[config.mk]
export PLATFORM = asap7
export DESIGN_NAME = la_input_conditioner
export DESIGN_NICKNAME = d
export VERILOG_FILES = /design/src/rtl/la_pkg.sv /design/src/rtl/la_event_fifo.sv /design/src/rtl/la_input_conditioner.sv
export SDC_FILE = /design/constraint.sdc
export NUM_CORES = 1
export LEC_CHECK = 0
export BUFFER_PORTS_ARGS = -buffer_cell BUFx2_ASAP7_75t_R
export CORE_ASPECT_RATIO = 0.75
export CORE_MARGIN = 2
export CORE_UTILIZATION = 66
export CORNER = WC
export DETAILED_ROUTE_END_ITERATION = 7
export GPL_TIMING_DRIVEN = 0
export MAX_ROUTING_LAYER = M5
export PLACE_DENSITY = 0.87
export SLEW_MARGIN = 20
export SYNTH_ARGS = -nofsm -noshare
export SYNTH_HDL_FRONTEND = slang
export SYNTH_SLANG_ARGS = --single-unit
[constraint.sdc]
# times in ps, capacitances in fF
create_clock -name clk -period 950 [get_ports clk]
set_clock_uncertainty 20 [all_clocks]
set_input_delay 47.5 -clock clk [delete_from_list [all_inputs] [get_ports clk]]
set_output_delay 47.5 -clock clk [all_outputs]
set_load 5 [all_outputs]
[src/rtl/la_pkg.sv]
// Shared types and default sizing for the logic-analyzer front end.
package la_pkg;

    localparam int LA_TS_W      = 16;
    localparam int LA_FILT_LEN  = 8;
    localparam int LA_EVT_DEPTH = 4;

    typedef struct packed {
        logic               pol;
        logic [LA_TS_W-1:0] ts;
    } la_event_t;

endpackage

[src/rtl/la_event_fifo.sv]
// Small edge-event FIFO with a registered head, drop-on-full and a sticky overflow flag.
module la_event_fifo #(
    parameter int DEPTH = 4,
    parameter int W     = 17
) (
    input  logic         clk,
    input  logic         rst,
    input  logic         clear,
    input  logic         push,
    input  logic [W-1:0] wdata,
    input  logic         pop,
    output logic         valid,
    output logic [W-1:0] head,
    output logic         overflow
);
    localparam int AW = $clog2(DEPTH);

    logic [W-1:0]  mem [DEPTH];
    logic [AW-1:0] wr_ptr_reg, rd_ptr_reg, rd_ptr_next;
    logic [AW:0]   count_reg, count_next;
    logic [W-1:0]  head_reg, head_next;
    logic          overflow_reg;
    logic          empty, full, do_push, do_pop;

    assign empty   = (count_reg == '0);
    assign full    = count_reg[AW];
    assign do_pop  = pop & ~empty;
    // A full FIFO still accepts a push when the head leaves in the same cycle.
    assign do_push = push & (~full | do_pop);
    assign rd_ptr_next = do_pop ? rd_ptr_reg + AW'(1) : rd_ptr_reg;

    always_comb begin
        count_next = count_reg;
        case ({do_push, do_pop})
            2'b10:   count_next = count_reg + (AW+1)'(1);
            2'b01:   count_next = count_reg - (AW+1)'(1);
            default: count_next = count_reg;
        endcase
    end

    // Head is forwarded from the write port when the new entry lands at the next read slot.
    always_comb begin
        head_next = head_reg;
        if (do_push && (wr_ptr_reg == rd_ptr_next))
            head_next = wdata;
        else if (count_next != '0)
            head_next = mem[rd_ptr_next];
    end

    always_ff @(posedge clk) begin
        if (do_push && !clear)
            mem[wr_ptr_reg] <= wdata;
    end

    always_ff @(posedge clk or negedge rst) begin
        if (!rst) begin
            wr_ptr_reg   <= '0;
            rd_ptr_reg   <= '0;
            count_reg    <= '0;
            head_reg     <= '0;
            overflow_reg <= 1'b0;
        end else if (clear) begin
            wr_ptr_reg   <= '0;
            rd_ptr_reg   <= '0;
            count_reg    <= '0;
            overflow_reg <= 1'b0;
        end else begin
            if (do_push)
                wr_ptr_reg <= wr_ptr_reg + AW'(1);
            rd_ptr_reg <= rd_ptr_next;
            count_reg  <= count_next;
            head_reg   <= head_next;
            if (push && !do_push)
                overflow_reg <= 1'b1;
        end
    end

    assign valid    = ~empty;
    assign head     = head_reg;
    assign overflow = overflow_reg;

endmodule

[src/rtl/la_input_conditioner.sv]
// Probe front end: synchroniser, glitch filter, edge strobes, timestamping and event queue.
module la_input_conditioner
    import la_pkg::*;
#(
    parameter int SYNC_STAGES = 2,
    parameter int FILT_LEN    = LA_FILT_LEN,
    parameter int FILT_W      = 4,
    parameter int TS_W        = LA_TS_W,
    parameter int DEPTH       = LA_EVT_DEPTH
) (
    input  logic            clk,
    input  logic            rst,
    input  logic            data_in,
    input  logic            clear,
    output logic            level,
    output logic            rise,
    output logic            fall,
    output logic            evt_valid,
    input  logic            evt_ready,
    output logic            evt_pol,
    output logic [TS_W-1:0] evt_ts,
    output logic            overflow
);
    logic [SYNC_STAGES-1:0] sync_reg;
    logic                   sync_out;
    logic [FILT_W-1:0]      cnt_reg;
    logic                   level_reg, level_q_reg;
    logic [TS_W-1:0]        ts_reg;
    logic                   push;
    logic [TS_W:0]          head;

    assign sync_out = sync_reg[SYNC_STAGES-1];

    always_ff @(posedge clk or negedge rst) begin
        if (!rst) begin
            sync_reg    <= '0;
            cnt_reg     <= '0;
            level_reg   <= 1'b0;
            level_q_reg <= 1'b0;
            ts_reg      <= '0;
        end else begin
            sync_reg    <= {sync_reg[SYNC_STAGES-2:0], data_in};
            level_q_reg <= level_reg;
            // Any return to the current level restarts the stability count.
            if (sync_out == level_reg) begin
                cnt_reg <= '0;
            end else if (cnt_reg == FILT_W'(FILT_LEN - 1)) begin
                level_reg <= sync_out;
                cnt_reg   <= '0;
            end else begin
                cnt_reg <= cnt_reg + FILT_W'(1);
            end
            ts_reg <= clear ? '0 : ts_reg + TS_W'(1);
        end
    end

    assign level = level_reg;
    assign rise  = level_reg & ~level_q_reg;
    assign fall  = ~level_reg & level_q_reg;
    assign push  = (rise | fall) & ~clear;

    la_event_fifo #(
        .DEPTH (DEPTH),
        .W     (TS_W + 1)
    ) u_fifo (
        .clk      (clk),
        .rst      (rst),
        .clear    (clear),
        .push     (push),
        .wdata    ({rise, ts_reg}),
        .pop      (evt_ready),
        .valid    (evt_valid),
        .head     (head),
        .overflow (overflow)
    );

    assign evt_pol = head[TS_W];
    assign evt_ts  = head[TS_W-1:0];

endmodule
# Yosys cells after proc, flatten, opt, wreduce, memory -nomap -nowiden
# Memory sizes are Yosys's and may differ from the RTL's. A register that Yosys moved wholly into a read port is not among the register bits.
# Index checks and enable logic that the tools add are counted.
[totals]
regBits = 32
latchBits = 0
mem_bits_rw = 68
romBits = 0
memories = 1
[mem_list]
columns = ["memory", "depth", "word_bits", "rd", "rd_clocked_by_memory_dff", "wr", "line", "source"]
rows = [
  ["u_fifo.mem", 4, 17, 1, 1, 1, "la_event_fifo.sv:18", "logic [W-1:0] mem [DEPTH];"],
]
[classes]
addsub = 6
n_mul = 0
div_mod_pow = 0
order_cmp = 0
eq_ne = 5
shifts = 0
n_mux = 13
bitwise_logic = 13
reduce_logical = 13
[ops]
columns = ["cell", "count"]
rows = [
  ["16-bit by 1-bit adder with 16-bit output, second input constant", 1],
  ["16-bit two-way mux", 1],
  ["2-bit two-way mux", 4],
  ["4-bit two-way mux", 2],
  ["1-bit inverter", 6],
  ["3-bit one-hot mux with 2 select lines", 1],
  ["2-bit nonzero test", 3],
  ["1-bit bitwise AND", 5],
  ["2-bit by 1-bit adder with 2-bit output, second input constant", 2],
  ["4-bit by 1-bit adder with 4-bit output, second input constant", 1],
  ["4-bit by 3-bit equality test with 1-bit output, second input constant", 1],
  ["1-bit two-way mux", 4],
  ["2-bit AND reduction", 2],
  ["3-bit by 1-bit adder with 3-bit output, second input constant", 1],
  ["1-bit logical AND", 3],
  ["1-bit zero test", 3],
  ["3-bit zero test", 1],
  ["3-bit two-way mux", 1],
  ["3-bit nonzero test", 1],
  ["3-bit by 1-bit subtractor with 3-bit output, second input constant", 1],
  ["2-bit by 1-bit equality test with 1-bit output, second input constant", 1],
  ["2-bit equality test", 1],
  ["2-bit equality test, second input constant", 1],
  ["1-bit bitwise OR", 2],
  ["1-bit equality test", 1],
]

# Longest topological paths before layout
[depth]
word_depth = 10
ltp_mapped = 10

# By module
# From an unflattened synthesis, not the netlist that was laid out.
[unflattened]
hier_cells = 615
hier_area_um2 = 86.503
[by_module_without_submodules]
columns = ["module", "n_inst", "cells_per_inst", "area_per_inst_um2", "seq_area_each_um2"]
rows = [
  ["la_event_fifo", 1, 504, 69.620, 29.306],
  ["la_input_conditioner", 1, 111, 16.884, 9.098],
]

# Least setup slack after synthesis
# OpenSTA, ideal clock, no wires.
[synth_timing]
path_kind = "reg-to-reg"
startpoint = "register ts_reg[0]"
endpoint = "register ts_reg[15]"
setup_time_ps = 33.9
arrival_time_ps = 488.6
required_ps = 896.1
path_slack_ps = 407.5
stages_incl_launch_ff = 8
path_buffers = 1
synth_period_minus_slack_ps = 542.5
cell_sequence = "DFFASRHQNx1 BUFx3 OR5x1 OR4x1 OR3x1 OR3x1 XOR2x2 AND2x2"
[synth_between]
elab_chain_cells = 2
[synth_rtl]
columns = ["element", "line", "source"]
rows = [
  ["start, declared", "la_input_conditioner.sv:28", "logic [TS_W-1:0] ts_reg;"],
  ["start signal, assigned", "la_input_conditioner.sv:53", "ts_reg <= clear ? '0 : ts_reg + TS_W'(1);"],
  ["16-bit by 1-bit adder with 16-bit output", "la_input_conditioner.sv:53", ""],
  ["16-bit two-way mux", "la_input_conditioner.sv:53", ""],
]
# No other way between the ends.
# A chain may end at the register's enable or synchronous reset.

# Final worst setup path
[layout_timing]
startpoint = "register u_fifo.count_reg[1]"
endpoint = "register u_fifo.head_reg[9] (netlist: u_fifo.head[9]) (read register of u_fifo.mem)"
[layout_between]
elab_chain_cells = 10
word_cells_on_any_way = 16
classes_between = "2 x add/sub; 3 x eq/ne; 2 x mux; 4 x bitwise; 5 x reduce/logical"
[layout_rtl]
columns = ["element", "line", "source"]
rows = [
  ["start, declared", "la_event_fifo.sv:20", "logic [AW:0] count_reg, count_next;"],
  ["start signal, assigned", "la_event_fifo.sv:71", "count_reg <= count_next;"],
  ["3-bit zero test", "la_event_fifo.sv:25", "assign empty = (count_reg == '0);"],
  ["1-bit inverter", "la_event_fifo.sv:27", "assign do_pop = pop & ~empty;"],
  ["1-bit bitwise AND", "la_event_fifo.sv:27", ""],
  ["1-bit bitwise OR", "la_event_fifo.sv:29", "assign do_push = push & (~full | do_pop);"],
  ["1-bit bitwise AND", "la_event_fifo.sv:29", ""],
  ["2-bit by 1-bit equality test with 1-bit output / 2-bit equality test (equally long branches)", "la_event_fifo.sv:34", "case ({do_push, do_pop})"],
  ["3-bit one-hot mux with 2 select lines", "la_event_fifo.sv:34", ""],
  ["3-bit nonzero test", "la_event_fifo.sv:46", "else if (count_next != '0)"],
  ["2-bit nonzero test (no source line)", "-", ""],
  ["2-bit AND reduction (no source line)", "-", ""],
  ["end, declared", "la_event_fifo.sv:21", "logic [W-1:0] head_reg, head_next;"],
]
# Parallel ways exist; a longest one is shown, timed or not.

==> impl_metrics.env <==
export IMPL_status="finished, final reports clean"
export IMPL_post_route_util=0.782
export IMPL_largest_reg_flops=68
export IMPL_r2r_worst_path_cells=8
export IMPL_p_sw_frac=0.333
export IMPL_synth_most_common_cell="AOI21x1"
export IMPL_place_inst=716
export IMPL_numCtsBuffers=17
export IMPL_crit_path_end_kind="register"
export IMPL_gp_congestion=0.651
export IMPL_vias_per_cell=7.43
export IMPL_clk_pin_slew_ps=21
export IMPL_clock_path_buffers=2
export IMPL_drt_total_wl_microns=1550
export IMPL_nets=681
export IMPL_hold_violations=0
export IMPL_antenna_left=0
export IMPL_synth_area_sq_um=82.4
export IMPL_synth_main_ff_cell="DFFHQNx1"
export IMPL_hpwl_microns=1180
export IMPL_num_vias=5643
export IMPL_layout_cells_non_filler=759
export IMPL_p_int_uw=364
export IMPL_rows=35
export IMPL_numPortBuffers=26
export IMPL_grt_start_max_net_pins=50
export IMPL_tns_ps=0
export IMPL_power_frac_clock=0.233
export IMPL_initial_core_util=0.681
export IMPL_async_flop_share=0.419
export IMPL_ff2ff_setup_slack_ps=359
export IMPL_max_slew_worst_pin_slew_ps=146
export IMPL_worstPathMaxFanout=10
export IMPL_rsz0062_at_grt="false"
export IMPL_worstPathRequired_ps=1012
export IMPL_comb_power_share=0.404
export IMPL_synth_seq_area_share=0.466
export IMPL_drt_iter0_markers=145
export IMPL_cts_sinks=117
export IMPL_yosysUniqueCellTypes=32
export IMPL_timing_rr_start="u_fifo.count_reg[1]"
export IMPL_design_die_area_sq_um=231
export IMPL_cts_tree="built"
export IMPL_min_period_ps=591
export IMPL_grt_pass1_wl_microns=2520
export IMPL_cts_repair_timing_setup_buffer_count=0
export IMPL_htreeDepth=4
export IMPL_overflow=0
export IMPL_drc=0
export IMPL_drv_slew=0
export IMPL_ys_ff_latch=117
export IMPL_dr_pass1_iters=4
export IMPL_setup_violations=0
export IMPL_antenna_cells=0
export IMPL_reg2reg_to="u_fifo.head[9]"
export IMPL_worst_ep_arrival_time_ps=653
export IMPL_coreArea_sq_um=121
export IMPL_dpl_instance_area_sq_um=88.4
export IMPL_grt_pass1_vias=5022
export IMPL_syn2layout_area_growth_pct=14.8
export IMPL_hold_class="input pin to asynchronous set/reset pin"
export IMPL_yosys_warnings=1
export IMPL_die_h_microns=13.7
export IMPL_critPathKind="register to register"
export IMPL_sequentialPowerShare=0.363
export IMPL_max_freq_mhz=1690
export IMPL_pin_count=27
export IMPL_grt_usage=0.110
export IMPL_syn_inst=572
export IMPL_ir_worst_vdd_v=0.00193
export IMPL_p_switching_uw=182
export IMPL_synth_avg_cell_area_sq_um=0.144
export IMPL_netlist_area_leader_share=0.241
export IMPL_root_buffer="BUFx4"
export IMPL_yosys_top_cells_count="AOI21x1 (70), DFFHQNx1 (68), AND3x1 (63)"
export IMPL_p_leak_uw=1.09
export IMPL_wl_per_cell_microns=2.04
export IMPL_insertion_delay_ps=122
export IMPL_cap_violations=0
export IMPL_die_w_microns=16.9
export IMPL_maxSlewHeadroom=0.545
export IMPL_cp_start_kind="register"
export IMPL_power_density_mw_per_mm2=5780
export IMPL_finalCritPeriodShare=0.623
export IMPL_drive_above_1_share=0.345
export IMPL_yosysTopAreaCell="DFFHQNx1"
export IMPL_stdcell_area_sq_um=94.6
export IMPL_synth_area_leaders="DFFHQNx1 (24%), DFFASRHQNx1 (23%), AOI21x1 (9.9%)"
[through the flow]
| stage | worst slack (ps) | power (uW) | hold slack (ps) |
|---|---|---|---|
| after floorplan | 408 | 386 | -0.748 |
| after global placement | 380 | 416 | 34.3 |
| after detailed placement | 372 | 421 | 34.5 |
| after CTS | 364 | 548 | 1.48 |
| after global routing | 348 | 566 | 2.34 |
| final | 359 | 547 | 0.259 |
[power by group through the flow]
stage	logic, uW	clock network [uW]	registers [uW]
finish	221	127	199
global route	232	133	201
CTS	221	128	198
detailed placement	220	0	201
global placement	216	0	200
floorplan	189	0	197
[cell families after synthesis]
group / synth area share
AOI/OAI and AO/OA: 0.269
DFF: 0.466
buffers and inverters: 0.0573
and+or+nand+nor: 0.185
other: 0.000531
xor gates and xnor gates: 0.0214
[worst max-delay path by stage]
stage | endpoint | cells past startpoint | start
2_1_floorplan | ts_reg[15] | 7 | ts_reg[0]
3_3_place_gp | ts_reg[15] | 6 | ts_reg[2]
3_5_place_dp | u_fifo.head[12] | 8 | u_fifo.count_reg[1]
4_1_cts | u_fifo.head[9] | 8 | u_fifo.count_reg[1]
5_1_grt | u_fifo.head[9] | 8 | u_fifo.count_reg[1]
6_report | u_fifo.head[9] | 8 | u_fifo.count_reg[1]
[worst max-delay path: stages, from the launching register on]
cell,delay [ps]
DFFASRHQNx1,126
AND3x4,70
OR4x1,60
BUFx2,46
AND2x2,54
BUFx2,57
AO21x1,39
OA211x2,51
OAI22x1,25
[repair_timing]
action / CTS / global route
hold endpoints to repair: 54 / 0
endpoints found under the setup margin: 0 / 0
hold buffers: 11 / 0
[cells in the final DEF (no fill, tap or decap), drive strengths merged, types with 10 or more instances in the layout]
master	Yosys	layout
AND2	45	45
AOI21	70	70
OAI22	16	16
OR3	31	31
NAND2	10	10
NOR2	10	10
OA211	19	19
DFFHQN	68	68
INV	28	34
AND3	64	64
OA21	38	38
AO21	39	39
TIEHI	1	49
BUF	46	109
DFFASRHQN	49	49
[cell type report]
type | count | area (sq um)
sequential | 117 | 38.4
clock inverter | 6 | 0.452
clock buffer | 26 | 4.80
buffer | 46 | 3.46
fill | 543 | 26.4
tap | 70 | 2.04
timing repair buffer | 37 | 2.78
tie | 49 | 2.14
multi-input combinational | 380 | 39.2
inverter | 28 | 1.27
[routing by layer]
layer	wire [microns]	global-route usage	share of wire	vias to the layer above
M7	0	-	0	-
M6	0	-	0	0
M5	32	0.0211	0.021	0
M4	200	0.0282	0.13	39
M3	693	0.152	0.45	373
M2	624	0.212	0.40	3071
M1	-	-	-	2160
No activity file was read; power rests on OpenSTA's default activity.
